--- config.mk ---
export PLATFORM = ihp-sg13g2
export DESIGN_NAME = imem_load_ctrl
export DESIGN_NICKNAME = d
export VERILOG_FILES = /design/src/rtl/imem_load_ctrl.sv
export SDC_FILE = /design/constraint.sdc
export NUM_CORES = 1
export LEC_CHECK = 0
export ABC_AREA = 1
export BUFFER_PORTS_ARGS = -buffer_cell sg13g2_buf_2
export CORE_MARGIN = 17
export CORE_UTILIZATION = 45
export CTS_CLUSTER_DIAMETER = 40
export DETAILED_ROUTE_END_ITERATION = 16
export PLACE_DENSITY = 0.74
export SYNTH_ARGS = -nofsm -noshare
export SYNTH_HDL_FRONTEND = slang
export SYNTH_SLANG_ARGS = --single-unit
--- constraint.sdc ---
create_clock -name clk -period 0.99 [get_ports clk]
set_input_delay 0 -clock clk [delete_from_list [all_inputs] [get_ports clk]]
set_output_delay 0 -clock clk [all_outputs]
set_load 0.01 [all_outputs]
--- src/rtl/imem_load_ctrl.sv ---
// -----------------------------------------------------------------------------
// imem_load_ctrl
//
// Instruction-memory program loader. While idle, the instruction memory
// address follows the core fetch PC. A load_req starts a byte-stream load.
// Bytes are packed little-endian into 32-bit words. Each complete word is
// written to consecutive word addresses starting at 0. The core is stalled
// for the whole load and receives a one-cycle restart pulse when it finishes.
//
// Parameters
//   DEPTH          number of 32-bit words in the instruction memory
//   ADDR_W         word-address width, log2(DEPTH)
//
// Ports
//   clk            clock, rising edge
//   rst_n          asynchronous active-low reset
//   load_req       pulse: start a program load (honoured only when idle)
//   load_end       pulse: finish the load early (honoured only while loading)
//   byte_valid     a loader byte is present on byte_data
//   byte_data      loader byte
//   byte_ready     block accepts a byte this cycle
//   fetch_addr     core PC byte address
//   mem_addr       instruction-memory word address
//   mem_we         instruction-memory write enable
//   mem_wdata      instruction-memory write data
//   core_stall     holds the core during a load
//   core_rst_pulse one-cycle core restart after a load
//   load_count     words written by the last or current load
//   load_busy      loader is not idle
// -----------------------------------------------------------------------------
module imem_load_ctrl #(
    parameter int unsigned DEPTH  = 32,
    parameter int unsigned ADDR_W = 5
) (
    input  logic              clk,
    input  logic              rst_n,
    input  logic              load_req,
    input  logic              load_end,
    input  logic              byte_valid,
    input  logic [7:0]        byte_data,
    output logic              byte_ready,
    input  logic [31:0]       fetch_addr,
    output logic [ADDR_W-1:0] mem_addr,
    output logic              mem_we,
    output logic [31:0]       mem_wdata,
    output logic              core_stall,
    output logic              core_rst_pulse,
    output logic [ADDR_W:0]   load_count,
    output logic              load_busy
);

    typedef enum logic [1:0] {StIdle, StLoad, StWrite, StDone} state_e;

    localparam logic [ADDR_W-1:0] LastAddr  = ADDR_W'(DEPTH - 1);
    localparam logic [ADDR_W:0]   FullCount = (ADDR_W + 1)'(DEPTH);

    state_e            state_q, state_d;
    logic [1:0]        byte_idx_q, byte_idx_d;
    logic [31:0]       buf_q, buf_d;
    logic [ADDR_W-1:0] wptr_q, wptr_d;
    logic [ADDR_W:0]   count_q, count_d;
    // load_end arrived together with a word-completing byte or mid-word;
    // finish after the pending write instead of returning to LOAD.
    logic              end_pend_q, end_pend_d;

    always_ff @(posedge clk or negedge rst_n) begin
        if (!rst_n) begin
            state_q    <= StIdle;
            byte_idx_q <= '0;
            buf_q      <= '0;
            wptr_q     <= '0;
            count_q    <= '0;
            end_pend_q <= 1'b0;
        end else begin
            state_q    <= state_d;
            byte_idx_q <= byte_idx_d;
            buf_q      <= buf_d;
            wptr_q     <= wptr_d;
            count_q    <= count_d;
            end_pend_q <= end_pend_d;
        end
    end

    always_comb begin
        state_d        = state_q;
        byte_idx_d     = byte_idx_q;
        buf_d          = buf_q;
        wptr_d         = wptr_q;
        count_d        = count_q;
        end_pend_d     = end_pend_q;
        mem_addr       = fetch_addr[ADDR_W+1:2];
        mem_we         = 1'b0;
        mem_wdata      = buf_q;
        byte_ready     = 1'b0;
        core_stall     = 1'b0;
        core_rst_pulse = 1'b0;

        unique case (state_q)
            StIdle: begin
                if (load_req) begin
                    state_d    = StLoad;
                    byte_idx_d = '0;
                    buf_d      = '0;
                    wptr_d     = '0;
                    count_d    = '0;
                    end_pend_d = 1'b0;
                end
            end

            StLoad: begin
                byte_ready = 1'b1;
                core_stall = 1'b1;
                if (byte_valid) begin
                    buf_d[{byte_idx_q, 3'b000} +: 8] = byte_data;
                    byte_idx_d                       = byte_idx_q + 2'd1;
                end
                if (byte_valid && byte_idx_q == 2'd3) begin
                    state_d    = StWrite;
                    end_pend_d = load_end;
                end else if (load_end) begin
                    // Byte taken first; an empty word means nothing to flush.
                    if (byte_idx_d == 2'd0) begin
                        state_d = StDone;
                    end else begin
                        state_d    = StWrite;
                        end_pend_d = 1'b1;
                    end
                end
            end

            StWrite: begin
                mem_we     = 1'b1;
                mem_addr   = wptr_q;
                core_stall = 1'b1;
                count_d    = count_q + 1'b1;
                // Saturate so the pointer never leaves the memory range.
                if (wptr_q != LastAddr) begin
                    wptr_d = wptr_q + 1'b1;
                end
                byte_idx_d = '0;
                buf_d      = '0;
                end_pend_d = 1'b0;
                if (count_d == FullCount || end_pend_q) begin
                    state_d = StDone;
                end else begin
                    state_d = StLoad;
                end
            end

            StDone: begin
                core_stall     = 1'b1;
                core_rst_pulse = 1'b1;
                state_d        = StIdle;
            end

            default: begin
                state_d = StIdle;
            end
        endcase
    end

    assign load_count = count_q;
    assign load_busy  = (state_q != StIdle);

endmodule

==> out/qor.yml, run 1 <==
timing:
  fmax_mhz: 1020
  rsz0062_at_grt: "true"
  final_hold_viol_count: 0
  finalClockSkew_ns: 0.00799
  maxSlewHeadroom_pct: 90.7
  drv_fanout: 0
  drv_slew: 0
  layout_worst_path_cycle_share_pct: 98.7
  tightest_slew_ns: 0.232
  setup_viol: 0
  fin_crit_ns: 0.978
route:
  vias_per_cell: 5.31
  via_count: 2104
  drt_iter0_drc: 89
  firstDrtPassIters: 4
  ant_nets: 0
  drc: 0
  post_drt_wl_per_cell_um: 21.7
  routed_wl_mm: 8.61
final_layout:
  layout-drive-gt1-share_pct: 37.4
  layout.nets: 443
  n_fill_cell: 506
  final_area_mm2: 0.00554
  n_antenna_cell: 0
  area_growth_pct: 30.7
worst_setup_path:
  arrival_ns: 0.98
  critical_path_depth: 5
  reg2reg_setup_slack_ns: 0.02
  crit_fanout: 4
  worstReg2RegEnd: "mem_wdata[10]$_DFFE_PN0P_"
  critPathSlowestCell: "dfrbpq_2"
  cp_slowest_stage_delay_ns: 0.20
  r2r-start: "state_q[0]$_DFFE_PN0P_"
  r2r_cells: 9
  cp_top_family: "buffers and inverters"
  path_class: "flip-flop to output port"
  cp_cell_sequence: "buf_2 > nor2_2 > buf_8 > mux2_2 > buf_2"
  cp-end-kind: "output port"
  crit_start: "state_q[0]$_DFFE_PN0P_"
  crit_top_cell: "buf_2"
  required_ns: 0.99
  critPathBufInv: 3
  critPathCapture: "mem_addr[1]"
  cp-start-kind: "flip-flop"
clock_tree:
  h-tree-depth: 3
  cts_tree: "done"
  clk_latency_ns: 0.23
  cts_made_buffers: 9
  cts_root_buffer: "buf_4"
  cts.clk_slew.worst_paths_ns: 0.04
  ctsLongestPathBuffers: 2
  clock-sinks: 48
min_path:
  hp-class: "input pin to flip-flop"
  hold_depth: 5
pwr:
  power_w: 0.00766
  p_per_area_mw_per_mm2: 1380
  power.leakage_nw: 254
  irDropWorstVdd_mv: 19.2
logic_synthesis:
  syn_area_per_cell_um2: 15.6
  synth_seq_cells: 48
  yosys.area.top_type: "dfrbpq_1"
  ys_top_cells_by_area: "dfrbpq_1 (55%), nand2_1 (15%), nand3_1 (6.2%)"
  synth_fp_nets: 316
  yosysSeqAreaShare_pct: 55.5
  synth_area_mm2: 0.00424
  yosysWarnings: 1
  synth_top_area_share_pct: 55.5
  synth_cells: 271
  ys_types: 24
floorplanning:
  io_pins: 93
  die_w_um: 131
  coreArea_mm2: 0.00912
  n_tap_cell: 0
  die_y_um: 131
  row_count: 25
  start_util_pct: 46.5
  die-area_mm2: 0.0172
place:
  port_buffers: 65
  dpl_cell_area_mm2: 0.00507
  dp_hpwl_mm: 6.53
  gp_congestion: 0.518
global_routing:
  gr-total-overflow: 0
  grt_antenna_before_repair: 0
  grt_max_degree: 9
  grt_pass1_vias: 2093
  grt_pass1_wl_mm: 13.1
  track_usage_pct: 6.73
run:
  drv_cap: 0
run_status:
  status: "complete, no violations"
==> layout make-up <==
type | instances | area, um2 | area share [%]
timing repair buffer | 122 | 1200 | 21.7
sequential | 48 | 2360 | 42.5
multi-input combinational | 187 | 1670 | 30.2
inverter | 30 | 181 | 3.27
clock buffer | 9 | 131 | 2.36
==> per-stage QoR <==
stage          std cells  worst slack, ns  util [%]  hold slack (ns)  setup TNS (ns)
6_report             396           0.0124      60.8            0.105               0
5_1_grt              396          -0.0603      60.8            0.111           -1.30
4_1_cts              387          0.00692      58.7          0.00217               0
3_5_place_dp         366           0.0102      55.6            0.198               0
3_3_place_gp         366           0.0292      55.6            0.189               0
2_1_floorplan        271            0.124         -           0.0901               0
==> kinds of logic (layout without fill, tap and decap cells) <==
kind of cell,Yosys count,in the layout,synth area share (%)
simple gates,163,163,31.4
buf+inv,36,161,7.02
flops,48,48,55.5
xor+xnor,3,3,1.03
compound gates,19,19,4.15
mux,2,2,0.941
==> worst min path at each step <==
stage             startpoint                         to
3_5_place_dp        load_end     end_pend_q$_DFFE_PN0P_
6_report        byte_data[7]  mem_wdata[31]$_DFFE_PN0P_
2_1_floorplan  fetch_addr[5]                mem_addr[3]
4_1_cts                rst_n   mem_wdata[7]$_DFFE_PN0P_
3_3_place_gp    byte_data[5]  mem_wdata[29]$_DFFE_PN0P_
5_1_grt         byte_data[7]  mem_wdata[31]$_DFFE_PN0P_
==> where the power goes <==
group	internal [W]	total, W	switching [W]
Clock	0.000334	0.000728	0.000393
Sequential	0.00354	0.00385	0.000310
Combinational	0.00140	0.00308	0.00168
Total	0.00528	0.00766	0.00239
==> registers in the layout, summed over array words and instances (netlist names) <==
register and flops:
mem_wdata 32, state_q 2, end_pend_q 1, wptr_q 5, byte_idx_q 2, load_count 6
==> synth_stat cells <==
library cell / instances
inv_2: 4
o21ai_1: 9
nor2b_1: 6
inv_4: 2
xnor2_1: 2
nand2_1: 89
buf_4: 1
nand2_2: 10
nor2_2: 6
buf_8: 4
xor2_1: 1
inv_1: 24
nor3_1: 4
and3_1: 1
mux2_2: 2
nand3b_1: 1
a21o_1: 1
nand3_1: 29
a21oi_1: 9
buf_1: 1
nor2b_2: 1
dfrbpq_1: 48
nor2_1: 14
nand2b_1: 2
==> metal layers <==
layer   global-route usage (%)  vias to the layer above  routed length (um)
Metal5                       0                        -                   2
Metal4                       0                        2                 218
Metal3                    9.95                       40                3550
Metal2                    18.0                      917                4840
Metal1                       -                     1145                   -
==> layout by cell type, fill, tap and decap left out, types with 3 or more instances in the layout <==
cell and n:
nor2_2 6, nand2_2 31, nor2b_1 6, inv_1 24
o21ai_1 9, dfrbpq_1 46, buf_8 6, nor3_1 3
nor2_1 14, buf_4 11, nand3_1 29, nand2_1 68
inv_2 4, buf_2 82, dlygate4sd3_1 6, a21oi_1 9
buf_1 26
==> tightest hold or removal path: cells and delay by family <==
| kind | cells | cell delay [ns] |
|---|---|---|
| buffers and inverters | 2 | 0.12 |
| AND/OR/NAND/NOR | 2 | 0.11 |
| AO/OA/AOI/OAI | 1 | 0.06 |
==> timing repair <==
action                                  CTS  global route
pin swaps                                 1             8
endpoints found under the setup margin    3            46
setup buffers                             7             8
hold buffers                              5             1
gates cloned                              0             0
endpoints found under the hold margin     6             2
gates resized for setup                   5            30
(Power assumes the default switching activity.)
==> run 2: changes to the inputs <==
Settings changed: RECOVER_POWER set to 50.
==> out/qor.yml, run 2 (same netlist as run 1, synthesis figures left out) <==
place:
  port_buffers: 65  # unchanged
  gp_congestion: 0.518  # unchanged
  dp_hpwl_mm: 6.53  # unchanged
  dp_cells: 366  # unchanged
  post-place-ws_ns: 0.0102  # unchanged
timing:
  layout_worst_path_cycle_share_pct: 98.9  # +0.18 points
  tightest_slew_ns: 0.232  # +0.000401 ns
  fin_crit_ns: 0.979  # +0.00183 ns
  setup_viol: 0  # unchanged
  drv_fanout: 0  # unchanged
  drv_slew: 0  # unchanged
  fmax_mhz: 1020  # -0.19%
  setup_tns_ns: 0  # unchanged
  final_hold_viol_count: 0  # unchanged
  finalClockSkew_ns: 0.00768  # -0.000305 ns
  worst_slack_ns: 0.0106  # -0.00183 ns
  maxSlewHeadroom_pct: 90.7  # about the same
  rsz0062_at_grt: "true"
route:
  drt_iter0_drc: 104  # +17%
  vias_per_cell: 5.30  # -0.19%
  routed_wl_mm: 8.57  # -0.42%
  post_drt_wl_per_cell_um: 21.7  # -0.42%
  ant_nets: 0  # unchanged
  drc: 0  # unchanged
  firstDrtPassIters: 4  # unchanged
  via_count: 2100  # -0.19%
floorplanning:
  die_w_um: 131  # unchanged
  n_tap_cell: 0  # unchanged
  coreArea_mm2: 0.00912  # unchanged
  start_util_pct: 46.5  # unchanged
  io_pins: 93  # unchanged
  die-area_mm2: 0.0172  # unchanged
  row_count: 25  # unchanged
  die_y_um: 131  # unchanged
worst_setup_path:
  path_class: "flip-flop to output port"
  arrival_ns: 0.98  # about the same
  required_ns: 0.99  # about the same
  cp-start-kind: "flip-flop"
  cp-end-kind: "output port"
  crit_fanout: 4  # unchanged
pwr:
  p_per_area_mw_per_mm2: 1380  # about the same
  irDropWorstVdd_mv: 20.9  # +9.1%
  power.leakage_nw: 254  # about the same
final_layout:
  n_antenna_cell: 0  # unchanged
  area_growth_pct: 29.0
  instances_no_fill: 396  # unchanged
  n_fill_cell: 521  # +3.0%
  fin_util_pct: 60.0  # -0.80 points
  layout_commonest_cell: "nand2_1"
  layout_common_cells: "nand2_1 (68), buf_1 (63), dfrbpq_1 (46), buf_2 (46), nand2_2 (31)"
  largest_register_ffs: 32  # unchanged
  layout-drive-gt1-share_pct: 28.0  # -9.3 points
  layout.nets: 443  # unchanged
clock_tree:
  cts.clk_slew.worst_paths_ns: 0.05  # about the same
  cts_made_buffers: 9  # unchanged
  cts_root_buffer: "buf_4"
  ctsLongestPathBuffers: 2  # unchanged
  h-tree-depth: 3  # unchanged
  cts_tree: "done"
  clock-sinks: 48  # unchanged
  clk_latency_ns: 0.23  # about the same
min_path:
  hp-class: "input pin to flip-flop"
global_routing:
  track_usage_pct: 6.73  # unchanged
  grt_antenna_before_repair: 0  # unchanged
  grt_pass1_wl_mm: 13.1  # unchanged
  grt_max_degree: 9  # unchanged
  grt_pass1_vias: 2093  # unchanged
  gr-total-overflow: 0  # unchanged
run:
  drv_cap: 0  # unchanged
run_status:
  status: "complete, no violations"
[run 2: power by group]
group          switching (W)  internal, W
Combinational        0.00167      0.00131
Sequential          0.000306      0.00354
Clock               0.000390     0.000334
Total                0.00237      0.00519
[run 2: layout make-up]
cell class | instances | area (um2) | area share [%]
Multi-Input combinational cell | 187 | 1670 | 30.6
Inverter | 30 | 181 | 3.32
Timing Repair Buffer | 122 | 1130 | 20.6
Sequential cell | 48 | 2360 | 43.1
Clock buffer | 9 | 131 | 2.39
[run 2: metrics by stage]
stage	power [W]	hold WS, ns	cell area [um2]
final	0.00756	0.107	5470
after global placement	0.00650	0.189	5070
after floorplan	0.00542	0.0901	4240
after detailed placement	0.00659	0.198	5070
after global routing	0.00800	0.111	5470
after CTS	0.00740	0.00217	5350
[run 2: final timing paths]
| kind | start | endpoint | slack, ns | depth (start not counted) |
|---|---|---|---|---|
| setup reg to reg | state_q[0]$_DFFE_PN0P_ | mem_wdata[10]$_DFFE_PN0P_ | 0.03 | 9 |
| min in group asynchronous | rst_n | mem_wdata[7]$_DFFE_PN0P_ | 0.45 | 2 |
| max in group asynchronous | rst_n | mem_wdata[29]$_DFFE_PN0P_ | 0.13 | 4 |
| hold reg to reg | mem_wdata[14]$_DFFE_PN0P_ | mem_wdata[14]$_DFFE_PN0P_ | 0.29 | 2 |
| hold / removal | byte_data[7] | mem_wdata[31]$_DFFE_PN0P_ | 0.11 | 5 |
| setup / recovery | state_q[0]$_DFFE_PN0P_ | mem_addr[1] | 0.01 | 5 |
[run 2: critical path: stages (launching register included)]
cell and delay [ns]:
dfrbpq_2 0.21, buf_2 0.09, nor2_2 0.10, buf_8 0.11, mux2_2 0.17, buf_2 0.09
[run 2: metal layers]
metal   routed length (um)  vias up  global-route usage [%]
Metal4                 199        0                       0
Metal1                   -     1143                       -
Metal5                   0        -                       0
Metal3                3550       34                    9.95
Metal2                4820      923                    18.0
[run 2: repair_timing]
action / in CTS / in global routing
cloned: 0 / 0
hold buffers: 5 / 1
gates resized for setup: 5 / 30
pin swaps: 1 / 8
hold endpoints to repair: 6 / 2
setup buffers: 7 / 8
setup endpoints to repair: 3 / 46
==> run 3: changes to the inputs <==
Settings changed: BUFFER_PORTS_ARGS -buffer_cell sg13g2_buf_2 to -buffer_cell sg13g2_buf_4.
==> out/qor.yml, run 3 (same netlist as run 1, synthesis figures left out) <==
place:
  gp_congestion: 0.518  # about the same
  port_buffers: 65  # unchanged
  post-place-ws_ns: -0.0474  # -0.0576 ns
  dp_hpwl_mm: 6.71  # +2.8%
timing:
  whs_ns: 0.0538  # -0.0536 ns
  finalClockSkew_ns: 0.00511  # -0.00257 ns
  drv_slew: 0  # unchanged
  layout_worst_path_cycle_share_pct: 109  # +10 points
  maxSlewHeadroom_pct: 91.2  # +0.51 points
  worst_slack_ns: -0.0930  # -0.104 ns
  rsz0062_at_grt: "true"
  tightest_slew_ns: 0.220  # -0.0127 ns
  drv_fanout: 0  # unchanged
  fmax_mhz: 923  # -9.6%
  fin_crit_ns: 1.08  # +0.104 ns
  setup_tns_ns: -1.42  # -1.42 ns
  setup_viol: 34  # +34
  final_hold_viol_count: 0  # unchanged
final_layout:
  seqCellArea_mm2: 0.00236  # unchanged
  largest_register_ffs: 32  # unchanged
  layout_commonest_cell: "nand2_1"
  n_antenna_cell: 0  # unchanged
  layout.nets: 443  # unchanged
  multi_input_area_mm2: 0.00168  # +0.32%
  n_fill_cell: 460  # -12%
  area_growth_pct: 40.8
  layout_common_cells: "nand2_1 (70), dfrbpq_1 (46), buf_4 (39), dlygate4sd2_1 (31)"
  layout-drive-gt1-share_pct: 29.8  # +1.8 points
pwr:
  clkPwrFrac_pct: 9.0  # -0.6 points
  p_sw_w: 0.00246  # +3.9%
  power.leakage_nw: 238  # -6.1%
  seqPwrFrac_pct: 46.9  # -4.0 points
  p_per_area_mw_per_mm2: 1360  # -1.6%
  irDropWorstVdd_mv: 10.5  # -50%
  swShare_pct: 30.3  # -1.0 points
  p_int_w: 0.00565  # +8.9%
  comb_power_share_pct: 44.0  # +4.5 points
run:
  drv_cap: 0  # unchanged
global_routing:
  track_usage_pct: 6.96  # +0.23 points
  gr-total-overflow: 0  # unchanged
  grt_max_degree: 9  # unchanged
  grt_pass1_wl_mm: 13.3  # +1.5%
  grt_antenna_before_repair: 0  # unchanged
  grt_pass1_vias: 2079  # -0.67%
floorplanning:
  die-area_mm2: 0.0172  # unchanged
  row_count: 25  # unchanged
  n_tap_cell: 0  # unchanged
  start_util_pct: 46.5  # unchanged
  die_w_um: 131  # unchanged
  io_pins: 93  # unchanged
  coreArea_mm2: 0.00912  # unchanged
  die_y_um: 131  # unchanged
worst_setup_path:
  path_class: "flip-flop to flip-flop"
  critPathSlowestCell: "dfrbpq_2"
  reg2reg_setup_slack_ns: -0.09  # -0.12 ns
  arrival_ns: 1.20  # +0.22 ns
  worstReg2RegEnd: "mem_wdata[9]$_DFFE_PN0P_"
  cp-start-kind: "flip-flop"
  cp_slowest_stage_delay_ns: 0.22  # about the same
  r2r-start: "state_q[1]$_DFFE_PN0P_"
  required_ns: 1.11  # +0.12 ns
  crit_start: "state_q[1]$_DFFE_PN0P_"
  cp_cell_sequence: "buf_2 > nor2_2 > nand2_2 > nand2_2 > nor2b_2 > buf_8 > nand2_2 > nand2_2 > nand2_2"
  crit_top_cell: "nand2_2"
  cp-end-kind: "flip-flop"
  r2r_cells: 9  # unchanged
  crit_fanout: 8  # +4
min_path:
  hold_depth: 4  # -1
  min_from: "load_req"
  hp-class: "input pin to flip-flop"
  hold-path-endpoint: "wptr_q[4]$_DFFE_PN0P_"
route:
  firstDrtPassIters: 4  # unchanged
  routed_wl_mm: 8.92  # +4.0%
  vias_per_cell: 5.35  # +0.81%
  drc: 0  # unchanged
  post_drt_wl_per_cell_um: 22.5  # +4.0%
  ant_nets: 0  # unchanged
  drt_iter0_drc: 53  # -49%
  via_count: 2117  # +0.81%
clock_tree:
  ctsLongestPathBuffers: 2  # unchanged
  h-tree-depth: 3  # unchanged
  cts_made_buffers: 9  # unchanged
  clock-sinks: 48  # unchanged
  cts.clk_slew.worst_paths_ns: 0.05  # about the same
  cts_tree: "done"
  cts_root_buffer: "buf_4"
  clk_latency_ns: 0.23  # about the same
run_status:
  violations: "negative setup slack"
  status: "finished with violations"
-- run 3: changes by cell type in the layout (fill, tap and decap cells not counted), sizes merged --
cell / delta
dlygate4sd2: +31
buf: -31
-- run 3: per-layer routing --
metal	up-vias	part of all wire (%)	track usage, %	wire length, um
Metal5	-	0	0	0
Metal4	0	1.4	0	121
Metal3	23	40	9.95	3580
Metal2	949	58	19.1	5220
Metal1	1145	-	-	-
-- run 3: power groups by stage --
stage	clock network [W]	registers (W)	logic, W
after floorplan	0	0.00391	0.00151
after global placement	0	0.00383	0.00297
after detailed placement	0	0.00385	0.00304
after CTS	0.000752	0.00383	0.00319
after global routing	0.000813	0.00386	0.00387
final	0.000734	0.00381	0.00357
-- run 3: what timing repair did --
item	CTS	global route
hold buffers	6	0
pin swaps	2	21
setup buffers	4	11
gates resized for setup	7	42
endpoints found under the setup margin	36	45
hold endpoints to repair	10	0
-- run 3: stage by stage --
stage	util, %	total power (W)	area, um2	std cells
after global placement	59.5	0.00680	5420	366
after floorplan	-	0.00542	4240	271
after global routing	65.5	0.00854	5970	396
after detailed placement	59.5	0.00689	5420	366
final	65.5	0.00812	5970	396
after CTS	62.9	0.00777	5730	385
-- run 3: layout make-up --
type | count | share of cell area, %
Clock buffer | 9 | 2.19
Inverter | 30 | 3.31
Multi-Input combinational cell | 187 | 28.1
Sequential cell | 48 | 39.5
Timing Repair Buffer | 122 | 26.9
-- run 3: how the worst max path moves through the flow --
stage                           endpoint  slack [ns]  cells past startpoint
6_report        mem_wdata[9]$_DFFE_PN0P_       -0.09                      9
5_1_grt         mem_wdata[9]$_DFFE_PN0P_       -0.14                      9
4_1_cts                      mem_addr[1]       -0.05                      6
3_5_place_dp   mem_wdata[29]$_DFFE_PN0P_       -0.05                      8
3_3_place_gp    mem_wdata[9]$_DFFE_PN0P_      -0.005                      7
2_1_floorplan      wptr_q[1]$_DFFE_PN0P_        0.12                      8
-- run 3: critical path, delay by kind of cell, from the launching register on --
family	cells	cell delay, ns
flops	1	0.22
simple gates	7	0.56
buf+inv	2	0.20
